`config.mk`:
```
export PLATFORM = ihp-sg13g2
export DESIGN_NAME = dma_timing_ctrl
export DESIGN_NICKNAME = d
export VERILOG_FILES = /design/src/rtl/dma_pkg.sv /design/src/rtl/dma_cmd_decode.sv /design/src/rtl/dma_timing_ctrl.sv
export SDC_FILE = /design/constraint.sdc
export NUM_CORES = 1
export LEC_CHECK = 0
export BUFFER_PORTS_ARGS = -buffer_cell sg13g2_buf_4
export CAP_MARGIN = 20
export CELL_PAD_IN_SITES_DETAIL_PLACEMENT = 2
export CELL_PAD_IN_SITES_GLOBAL_PLACEMENT = 2
export CORE_AREA = 20 20 83 86
export DETAILED_ROUTE_END_ITERATION = 8
export DIE_AREA = 0 0 103 106
export PLACE_DENSITY_LB_ADDON = 0.1
export SLEW_MARGIN = 15
export SYNTH_ARGS = -nofsm -noshare
export SYNTH_HDL_FRONTEND = slang
export SYNTH_SLANG_ARGS = --single-unit
```
`constraint.sdc`:
```
create_clock -name CLK -period 1.25 [get_ports CLK]
set_input_delay 0.125 -clock CLK [delete_from_list [all_inputs] [get_ports CLK]]
set_output_delay 0.125 -clock CLK [all_outputs]
set_load 0.05 [all_outputs]
```
`src/rtl/dma_pkg.sv`:
```
// Shared state codes, transfer types and mode constants for the 8237-style
// DMA timing-and-control sequencer.
package dma_pkg;

  typedef logic [2:0] dmaState_t;

  localparam dmaState_t stateSI = 3'd0;
  localparam dmaState_t stateS0 = 3'd1;
  localparam dmaState_t stateS1 = 3'd2;
  localparam dmaState_t stateS2 = 3'd3;
  localparam dmaState_t stateS3 = 3'd4;
  localparam dmaState_t stateSW = 3'd5;
  localparam dmaState_t stateS4 = 3'd6;

  typedef enum logic [1:0] {
    xferVerify  = 2'b00,
    xferWrite   = 2'b01,
    xferRead    = 2'b10,
    xferIllegal = 2'b11
  } xferType_t;

  localparam logic modeSingle = 1'b0;
  localparam logic modeBlock  = 1'b1;

  // States in which the read command is on the bus and EOP_N is watched.
  function automatic logic inCmdPhase(input dmaState_t s);
    return (s == stateS2) || (s == stateS3) || (s == stateSW);
  endfunction

endpackage

```
`src/rtl/dma_cmd_decode.sv`:
```
// Maps a sequencer state and transfer type onto the four active-low bus
// command strobes. Verify and the illegal code produce no command at all.
module dma_cmd_decode
  import dma_pkg::*;
#(
  parameter bit EXT_WRITE = 1'b0
) (
  input  dmaState_t  state,
  input  logic [1:0] modeXfer,
  output logic       memrN,
  output logic       memwN,
  output logic       iorN,
  output logic       iowN
);

  xferType_t xfer;
  logic      readPhase;
  logic      writePhase;

  assign xfer = xferType_t'(modeXfer);

  // Extended write pulls the write command forward into S2 alongside the read.
  always_comb begin
    readPhase  = inCmdPhase(state);
    writePhase = (state == stateS3) || (state == stateSW) ||
                 (EXT_WRITE && (state == stateS2));
    memrN = 1'b1;
    memwN = 1'b1;
    iorN  = 1'b1;
    iowN  = 1'b1;
    case (xfer)
      xferWrite: begin
        iorN  = ~readPhase;
        memwN = ~writePhase;
      end
      xferRead: begin
        memrN = ~readPhase;
        iowN  = ~writePhase;
      end
      default: begin
        memrN = 1'b1;
      end
    endcase
  end

endmodule

```
`src/rtl/dma_timing_ctrl.sv`:
```
// Timing-and-control sequencer: bus handshake, priority-resolve strobe, DACK
// enable, command strobes and address/count/terminal-count pulses.
module dma_timing_ctrl
  import dma_pkg::*;
#(
  parameter int NUM_CH    = 4,
  parameter bit EXT_WRITE = 1'b0
) (
  input  logic              CLK,
  input  logic              RESET,
  input  logic [NUM_CH-1:0] dma_req,
  input  logic [1:0]        act_ch,
  input  logic              ctrl_disable,
  input  logic [1:0]        mode_xfer,
  input  logic              mode_block,
  input  logic              count_zero,
  input  logic              addr_hi_change,
  input  logic              HLDA,
  input  logic              READY,
  input  logic              EOP_N_in,
  output logic              HRQ,
  output logic              AEN,
  output logic              ADSTB,
  output logic              priority_gen,
  output logic              ld_ack,
  output logic              MEMR_N,
  output logic              MEMW_N,
  output logic              IOR_N,
  output logic              IOW_N,
  output logic              upd_pulse,
  output logic              tc,
  output logic              EOP_N_out
);

  dmaState_t state;
  dmaState_t nextState;
  logic      pgReg;
  logic      tcReg;
  logic      eopLatch;
  logic      memrNext, memwNext, iorNext, iowNext;
  logic      memrReg, memwReg, iorReg, iowReg;
  logic      anyReq;
  logic      unusedBits;

  // The active channel only steers DACK inside the priority logic.
  assign unusedBits = ^act_ch;
  assign anyReq     = |dma_req;

  // HLDA loss anywhere between S1 and SW abandons the cycle without an update.
  always_comb begin
    nextState = state;
    case (state)
      stateSI: if (anyReq && !ctrl_disable) nextState = stateS0;
      stateS0: begin
        if (HLDA)         nextState = stateS1;
        else if (!anyReq) nextState = stateSI;
      end
      stateS1: nextState = HLDA ? stateS2 : stateSI;
      stateS2: nextState = HLDA ? stateS3 : stateSI;
      stateS3, stateSW: begin
        if (!HLDA)      nextState = stateSI;
        else if (READY) nextState = stateS4;
        else            nextState = stateSW;
      end
      stateS4: begin
        if ((mode_block == modeSingle) || tcReg || eopLatch || ctrl_disable)
          nextState = stateSI;
        else if (addr_hi_change)
          nextState = stateS1;
        else
          nextState = stateS2;
      end
      default: nextState = stateSI;
    endcase
  end

  dma_cmd_decode #(
    .EXT_WRITE(EXT_WRITE)
  ) cmdDecode (
    .state   (nextState),
    .modeXfer(mode_xfer),
    .memrN   (memrNext),
    .memwN   (memwNext),
    .iorN    (iorNext),
    .iowN    (iowNext)
  );

  // Strobes and tc are computed for the state being entered and registered,
  // so no input reaches an output without passing a flop.
  always_ff @(posedge CLK) begin
    if (RESET) begin
      state    <= stateSI;
      pgReg    <= 1'b0;
      tcReg    <= 1'b0;
      eopLatch <= 1'b0;
      memrReg  <= 1'b1;
      memwReg  <= 1'b1;
      iorReg   <= 1'b1;
      iowReg   <= 1'b1;
    end else begin
      state   <= nextState;
      pgReg   <= (state == stateS0) && (nextState == stateS1);
      tcReg   <= (nextState == stateS4) && count_zero;
      memrReg <= memrNext;
      memwReg <= memwNext;
      iorReg  <= iorNext;
      iowReg  <= iowNext;
      if (state == stateSI)
        eopLatch <= 1'b0;
      else if (inCmdPhase(state) && !EOP_N_in)
        eopLatch <= 1'b1;
    end
  end

  assign HRQ          = (state != stateSI);
  assign AEN          = (state == stateS1) || (state == stateS2) || (state == stateS3) ||
                        (state == stateSW) || (state == stateS4);
  assign ld_ack       = AEN;
  assign ADSTB        = (state == stateS1);
  assign priority_gen = pgReg;
  assign upd_pulse    = (state == stateS4);
  assign tc           = tcReg;
  assign EOP_N_out    = ~tcReg;
  assign MEMR_N       = memrReg;
  assign MEMW_N       = memwReg;
  assign IOR_N        = iorReg;
  assign IOW_N        = iowReg;

endmodule

```
==> results.cfg, run 1 <==
[pwr]
vdd_drop_max_mv = 1.82
p_per_area_nw_per_um2 = 452
p_leak_nw = 155
finalPower_uw = 632

[synth]
synth_area_um2 = 934
ys_types = 19
ys_warn_count = 1
yosysSeqAreaShare_pct = 52.4
syn_avg_cell_area_um2 = 16.1
synth_seq_cells = 10
synth_cells = 58

[timing]
hold_ws_ns = 0.0993
finClkSkew_ns = 0.0103
tightest_slew_ns = 0.201
timing.fmax_ghz = 1.01
relSlewSlack_pct = 92.0
fin_tns_setup_ns = 0
fin_crit_sh_pct = 79.4
grt_setup_unrepaired = false
min_period_ns = 0.993
drv_fanout = 0
slew_viol_final = 0
setup_violations = 0
final-hold-violation-count = 0

[routing]
drc = 0
wl_mm = 2.39
metal3_length_mm = 1.12
wl_metal2_mm = 1.27
drt.antenna.violating_nets = 0
dr.max_layer_used = Metal3
dr_total_vias = 494
avgRoutedWirePerCell_um = 25.2
route.metal4.wl_um = 0
vias_per_cell = 5.20
dr.pass1.iters = 2
drt_iter0_drc = 33

[status]
outcome = finished clean

[finish]
fin_nets = 114
regArea_um2 = 490
final_cells = 95
area_delta_synth_final_pct = 49.5
layout-drive-gt1-share_pct = 32.6
multi_input_area_um2 = 397
num-fill-cells = 266
antenna_cells = 0

[global_route]
overflow = 0
antenna_found_initial = 0
grt_usage_pct = 3.22
grt_max_degree = 9
grt_pass1_wl_mm = 3.64
grt_pass1_vias = 533

[clock_tree]
clk_latency_ns = 0.17
path_clk_slew_ns = 0.07
h-tree-depth = 1
cts_tree = done
clk_path_buf_depth = 2
cts.sinks = 10
cts_buffers = 3
clockRootBuffer = buf_2
cts_setup_buffers = 0
hold_buffers = 0
cts_resized = 0

[hold_path]
hp-class = in2reg
hold-path-cell-count = 2

[floorplan]
io_pins = 29
dieHeight_um = 106
n_tap_cell = 0
initial_core_util_pct = 24.8
rows = 16
core_um2 = 3770
die_area_um2 = 10900
dieWidth_um = 103

[critical_path]
cpPeakStageDelay_ns = 0.24
cp_max_fo = 7
cp_slowest_cell = dfrbpq_1
ff2ff_path_depth = 4
r2r_setup_slack_ns = 0.33
worstPathArrival_ns = 0.87
cp_num_buf_inv = 1
critPathCaptureType = output pin
worst-path-stages = 3
critPathKind = reg2out
cp_top_family = simple AND/OR/NAND/NOR gates
cp-start-kind = flop
worstPathCellList = nor2_1, nand2b_1, buf_4
crit_required_ns = 1.12

[flow_run]
maxCapViolCount = 0

[placement]
port_buffers = 26
gp_congestion = 0.510
dpl.cell_count = 92
dp_hpwl_mm = 2.02
==> kinds of logic (layout without fill, tap and decap cells) <==
family                 after synthesis  count (layout)  share of synthesized area, %
AND/OR/NAND/NOR                     28              28                          29.1
AO/OA/AOI/OAI                       11              11                          11.3
flip-flops                          10              10                          52.4
buffers and inverters                7              35                          4.27
other                                1              10                         0.777
multiplexers                         1               1                          2.14
==> final cells by class <==
class / instances / share of cell area, %
Tie cell: 10 / 5.19
Sequential cell: 10 / 35.1
Multi-Input combinational cell: 40 / 28.4
Inverter: 6 / 2.34
Clock buffer: 3 / 1.95
Timing Repair Buffer: 26 / 27.0
==> power by group <==
part / switching, mW / internal [mW]
Sequential: 0.00510 / 0.419
Combinational: 0.0442 / 0.0429
Clock: 0.0728 / 0.0480
Total: 0.122 / 0.510
==> worst register-to-register path, stage by stage (launching register included) <==
cell and delay (ns):
dfrbpq_1 0.25, nand3b_1 0.19, nor4_2 0.19, a21oi_1 0.07, nand2b_1 0.09
==> cell usage in the layout, fill, tap and decap left out, types with 2 or more instances in the layout <==
cell type   n
nand3_1     4
nand2b_1    6
nand3b_1    2
nor3_1      3
buf_2       3
nor2_1      5
inv_1       6
dfrbpq_1   10
tiehi      10
a21oi_1     6
nor2b_1     3
buf_4      26
o21ai_1     4
==> final timing paths <==
check                                            from                    end
worst max-delay path              state[1]$_SDFF_PP0_                    HRQ
worst min-delay path                            RESET    state[0]$_SDFF_PP0_
worst max register to register    state[0]$_SDFF_PP0_      MEMR_N$_SDFF_PP1_
worst min register to register  eopLatch$_SDFFE_PP0P_  eopLatch$_SDFFE_PP0P_
==> registers in the layout, summed over array words and instances, names as in the netlist <==
name          cells
IOR_N             1
IOW_N             1
MEMR_N            1
MEMW_N            1
eopLatch          1
priority_gen      1
state             3
tc                1
==> stage by stage <==
stage,utilization [%],cell area (um2),worst slack (ns)
after floorplan,-,1000,0.168
after global placement,36.3,1370,0.336
final,37.0,1400,0.257
after global routing,37.0,1400,0.146
after detailed placement,36.3,1370,0.344
after CTS,37.0,1400,0.243
==> per-layer routing <==
layer,up-vias,global-route usage [%]
Metal5,-,0
Metal4,0,0
Metal3,0,4.81
Metal2,223,8.64
Metal1,271,-
==> Yosys cell counts <==
| cell type | instances | area, um2 |
|---|---|---|
| and4_1 | 1 | 14.5 |
| a21oi_1 | 6 | 54.4 |
| nor2_1 | 5 | 36.3 |
| dfrbpq_1 | 10 | 490 |
| tiehi | 1 | 7.26 |
| nand3b_1 | 2 | 25.4 |
| buf_1 | 1 | 7.26 |
| or2_1 | 1 | 9.07 |
| mux2_2 | 1 | 20.0 |
| nor3_1 | 3 | 27.2 |
| nor2b_1 | 3 | 27.2 |
| nor4_1 | 1 | 10.9 |
| and2_1 | 1 | 9.07 |
| nor4_2 | 1 | 21.8 |
| nand3_1 | 4 | 36.3 |
| inv_1 | 6 | 32.7 |
| a221oi_1 | 1 | 14.5 |
| nand2b_1 | 6 | 54.4 |
| o21ai_1 | 4 | 36.3 |
(Power assumes the default switching activity.)
==> inputs of run 2 (changes only) <==
- clock period: 1.25 -> 1 ns (I/O delays scaled with it)
==> run 2 against run 1 <==
Worst hold slack got worse by 0.012 ns. Largest cell class unchanged. Largest power group unchanged. Clock skew fell by 0.0091 ns. Register-to-register slack got worse by 0.22 ns.
==> results.cfg, run 2 (synthesis gave the netlist of run 1 again) <==
[status]
outcome = finished clean

[finish]
antenna_cells = 0
final_common_cell = buf_4
layout_common_cells = buf_4, tiehi, dfrbpq_1
regMostFlops = state
largest_reg_flops = 3
area_delta_synth_final_pct = 53.6
layout-drive-gt1-share_pct = 37.1
fin_nets = 116
num-fill-cells = 280

[floorplan]
dieWidth_um = 103
dieHeight_um = 106
io_pins = 29
rows = 16
initial_core_util_pct = 24.8
core_um2 = 3770
die_area_um2 = 10900
n_tap_cell = 0

[clock_tree]
cts_tree = done
cts_buffers = 3
h-tree-depth = 1
hold_buffers = 0
cts.sinks = 10
cts_setup_buffers = 0
path_clk_slew_ns = 0.06
clk_path_buf_depth = 2
clk_latency_ns = 0.16
clockRootBuffer = buf_2

[timing]
timing.fmax_ghz = 1.07
slew_viol_final = 0
grt_setup_unrepaired = false
finClkSkew_ns = 0.00114
final-hold-violation-count = 0
drv_fanout = 0
tightest_slew_ns = 0.153
min_period_ns = 0.931
fin_tns_setup_ns = 0
relSlewSlack_pct = 93.9
fin_crit_sh_pct = 93.1
setup_violations = 0
hold_ws_ns = 0.0875

[critical_path]
critPathKind = reg2out
cp_slowest_cell = dfrbpq_1
worst-path-stages = 4
worstPathArrival_ns = 0.83
cp_max_fo = 4
critPathCaptureType = output pin
cp_num_buf_inv = 2
ff2ff_path_depth = 4
cp_top_family = buffers and inverters
crit_required_ns = 0.90
worstPathCellList = buf_1, nand2b_1, nor2_2, buf_8
cpPeakStageDelay_ns = 0.21
cp-start-kind = flop

[placement]
dp_hpwl_mm = 2.12
gp_congestion = 0.500
port_buffers = 26

[global_route]
grt_pass1_vias = 565
overflow = 0
grt_usage_pct = 3.28
grt_pass1_wl_mm = 3.72
grt_max_degree = 9
antenna_found_initial = 0

[pwr]
clkPwrFrac_pct = 18.3
vdd_drop_max_mv = 1.63
switching_share_pct = 18.8
p_sw_uw = 149
p_per_area_nw_per_um2 = 552
p_comb_share_pct = 15.0
seq_power_share_pct = 66.7
internal-power_uw = 643
p_leak_nw = 149
finalPower_uw = 792

[routing]
route.metal4.wl_um = 19
drc = 0
dr_total_vias = 483
drt_iter0_drc = 16
wl_mm = 2.42
drt.antenna.violating_nets = 0
wl_metal2_mm = 1.32
metal3_length_mm = 1.08
dr.pass1.iters = 4
avgRoutedWirePerCell_um = 24.9
vias_per_cell = 4.98

[hold_path]
hold-path-cell-count = 2
hp-class = in2reg

[flow_run]
maxCapViolCount = 0
run 2: cell types whose count changed in the layout (fill, tap and decap cells not counted), sizes merged:
cell / previous run / this run
buf: 29 / 31
run 2: timing repair:
| action | 4_1_cts | 5_1_grt |
|---|---|---|
| pin swaps | 0 | 2 |
| gates resized for setup | 1 | 2 |
| setup endpoints to repair | 1 | 5 |
run 2: through the flow:
step / area (um2) / cells / util [%] / setup slack, ns
2_1_floorplan: 1010 / 67 / - / 0.0637
3_3_place_gp: 1390 / 94 / 36.9 / 0.0633
3_5_place_dp: 1390 / 94 / 36.9 / 0.0725
4_1_cts: 1420 / 97 / 37.7 / 0.0350
5_1_grt: 1440 / 97 / 38.0 / 0.00504
6_report: 1440 / 97 / 38.0 / 0.0692
run 2: per-layer routing:
layer / vias to the layer above / global-route usage, % / share of wire, %
Metal5: - / 0 / 0
Metal4: 0 / 0 / 0.79
Metal3: 2 / 5.37 / 45
Metal2: 207 / 8.18 / 55
Metal1: 274 / - / -
run 2: final timing paths:
path | start | slack [ns] | to
worst min register to register | eopLatch$_SDFFE_PP0P_ | 0.32 | eopLatch$_SDFFE_PP0P_
worst max register to register | state[1]$_SDFF_PP0_ | 0.11 | MEMR_N$_SDFF_PP1_
worst min-delay path | RESET | 0.09 | state[0]$_SDFF_PP0_
worst max-delay path | state[2]$_SDFF_PP0_ | 0.07 | ADSTB
run 2: cell type report:
class                      instances  area (um2)  area share, %
sequential                        10         492           34.3
multi-input combinational         40         408           28.4
timing repair buffer              28         403           28.1
tie                               10        72.6           5.06
inverter                           6        32.7           2.28
clock buffer                       3        27.2           1.90
run 2: power groups by stage:
stage	sequential (mW)	combinational, mW	clock (mW)
floorplan	0.541	0.0505	0
global placement	0.536	0.116	0
detailed placement	0.536	0.118	0
CTS	0.527	0.118	0.156
global route	0.527	0.129	0.170
finish	0.528	0.119	0.145
run 2: worst reg2reg max path: stages (launching register included):
cell and delay, ns:
dfrbpq_2 0.24, nand3b_1 0.16, nor4_2 0.20, a21oi_1 0.07, nand2b_1 0.09
==> inputs of run 3 (changes only) <==
- CORE_AREA: 20 20 83 86 -> 35 35 98 101
- DIE_AREA: 0 0 103 106 -> 0 0 133 136
==> run 3 against run 2 <==
Wire length increased by 18%. Cell area increased by 1.1%. Critical path depth unchanged. Cell count grew 2.1%. Die area is 66% higher. Highest routed layer is now Metal3. Fmax up 0.57%. Worst setup slack improved by 0.0052 ns. Flip-flop and latch count is the same. Count of clock-buffer cells in the layout unchanged. First-iteration DRC count shrank 13%. Non-clock buffer count grew 2. Largest power group unchanged.
==> results.cfg, run 3 (synthesis gave the netlist of run 1 again) <==
[global_route]
grt_usage_pct = 2.19
antenna_found_initial = 0
grt_pass1_vias = 551
overflow = 0
grt_max_degree = 9
grt_pass1_wl_mm = 4.02

[critical_path]
ff2ff_path_depth = 6
r2r-start = state[2]$_SDFF_PP0_
cp_max_fo = 5
worstPathArrival_ns = 0.83
cp-start-kind = flop
critPathKind = reg2out
critPathCaptureType = output pin
r2r_setup_slack_ns = 0.08
crit_required_ns = 0.90
worstReg2RegEnd = state[0]$_SDFF_PP0_

[floorplan]
initial_core_util_pct = 24.6
dieWidth_um = 133
rows = 16
n_tap_cell = 0
dieHeight_um = 136
die_area_um2 = 18100
io_pins = 29
core_um2 = 3800

[finish]
regArea_um2 = 494
antenna_cells = 0
layout-drive-gt1-share_pct = 37.4
layout_common_cells = buf_4, tiehi, dfrbpq_1
area_delta_synth_final_pct = 55.3
fin_nets = 118
final_cells = 99
num-fill-cells = 267
largest_reg_flops = 3
regMostFlops = state
multi_input_area_um2 = 408
final_common_cell = buf_4

[pwr]
p_leak_nw = 153
vdd_drop_max_mv = 3.26
p_per_area_nw_per_um2 = 547

[hold_path]
hold-path-cell-count = 2
hold_end = eopLatch$_SDFFE_PP0P_
min_from = RESET
hp-class = in2reg

[timing]
grt_setup_unrepaired = false
min_period_ns = 0.926
setup_violations = 0
relSlewSlack_pct = 93.8
fin_crit_sh_pct = 92.6
drv_fanout = 0
tightest_slew_ns = 0.156
timing.fmax_ghz = 1.08
finClkSkew_ns = 0.00532
slew_viol_final = 0
final-hold-violation-count = 0
fin_tns_setup_ns = 0

[routing]
wl_mm = 2.85
drt.antenna.violating_nets = 0
drc = 0
avgRoutedWirePerCell_um = 28.8
drt_iter0_drc = 14
dr_total_vias = 482
vias_per_cell = 4.87
dr.pass1.iters = 2

[placement]
gp_congestion = 0.476
port_buffers = 26
dp_hpwl_mm = 2.52
dpl.cell_count = 95

[clock_tree]
cts_tree = done
hold_buffers = 0
h-tree-depth = 1
clockRootBuffer = buf_2
cts_buffers = 3
clk_path_buf_depth = 2
path_clk_slew_ns = 0.06
clk_latency_ns = 0.16
cts.sinks = 10

[status]
outcome = finished clean

[flow_run]
maxCapViolCount = 0
[run 3: cell type report]
cell class	count	share of cell area, %
Sequential cell	10	34.0
Timing Repair Buffer	30	28.8
Clock buffer	3	1.88
Inverter	6	2.25
Multi-Input combinational cell	40	28.1
Tie cell	10	5.00
[run 3: repair_timing]
action | 4_1_cts | 5_1_grt
pin swaps | 0 | 2
resized for setup | 1 | 4
endpoints found under the hold margin | 0 | 0
setup buffers | 0 | 1
setup endpoints to repair | 1 | 5
[run 3: worst max-delay path by stage]
stage                        start                    end  slack, ns  cells past startpoint
2_1_floorplan  state[2]$_SDFF_PP0_  eopLatch$_SDFFE_PP0P_       0.06                      4
3_3_place_gp   state[0]$_SDFF_PP0_    state[0]$_SDFF_PP0_       0.08                      4
3_5_place_dp   state[1]$_SDFF_PP0_    state[0]$_SDFF_PP0_       0.09                      4
4_1_cts        state[2]$_SDFF_PP0_                  ADSTB       0.02                      4
5_1_grt        state[2]$_SDFF_PP0_                  ADSTB      0.006                      4
6_report       state[2]$_SDFF_PP0_                  ADSTB       0.07                      4
[run 3: through the flow]
stage / setup slack [ns] / utilization [%] / hold slack [ns] / power, mW / instance area [um2]
finish: 0.0744 / 38.2 / 0.0863 / 0.793 / 1450
CTS: 0.0205 / 37.6 / 0.0800 / 0.801 / 1430
detailed placement: 0.0945 / 36.8 / 0.268 / 0.655 / 1400
floorplan: 0.0637 / - / 0.153 / 0.591 / 1010
global route: 0.00628 / 38.2 / 0.0690 / 0.831 / 1450
global placement: 0.0821 / 36.8 / 0.269 / 0.653 / 1400
[run 3: layer usage]
layer | track usage [%] | wire (um) | share of wire, % | up-vias
Metal2 | 5.73 | 1720 | 60 | 205
Metal4 | 0 | 0 | 0 | 0
Metal1 | - | - | - | 277
Metal3 | 3.32 | 1130 | 40 | 0
Metal5 | 0 | 0 | 0 | -
[run 3: power breakdown]
part | switching (mW) | internal (mW)
combinational | 0.0602 | 0.0582
clock | 0.0842 | 0.0598
sequential | 0.00520 | 0.526
[run 3: critical path, cell delays in order, from the launching register on]
cell and delay [ns]:
dfrbpq_1 0.20, buf_2 0.10, nand2b_1 0.12, nor2_2 0.12, buf_8 0.12
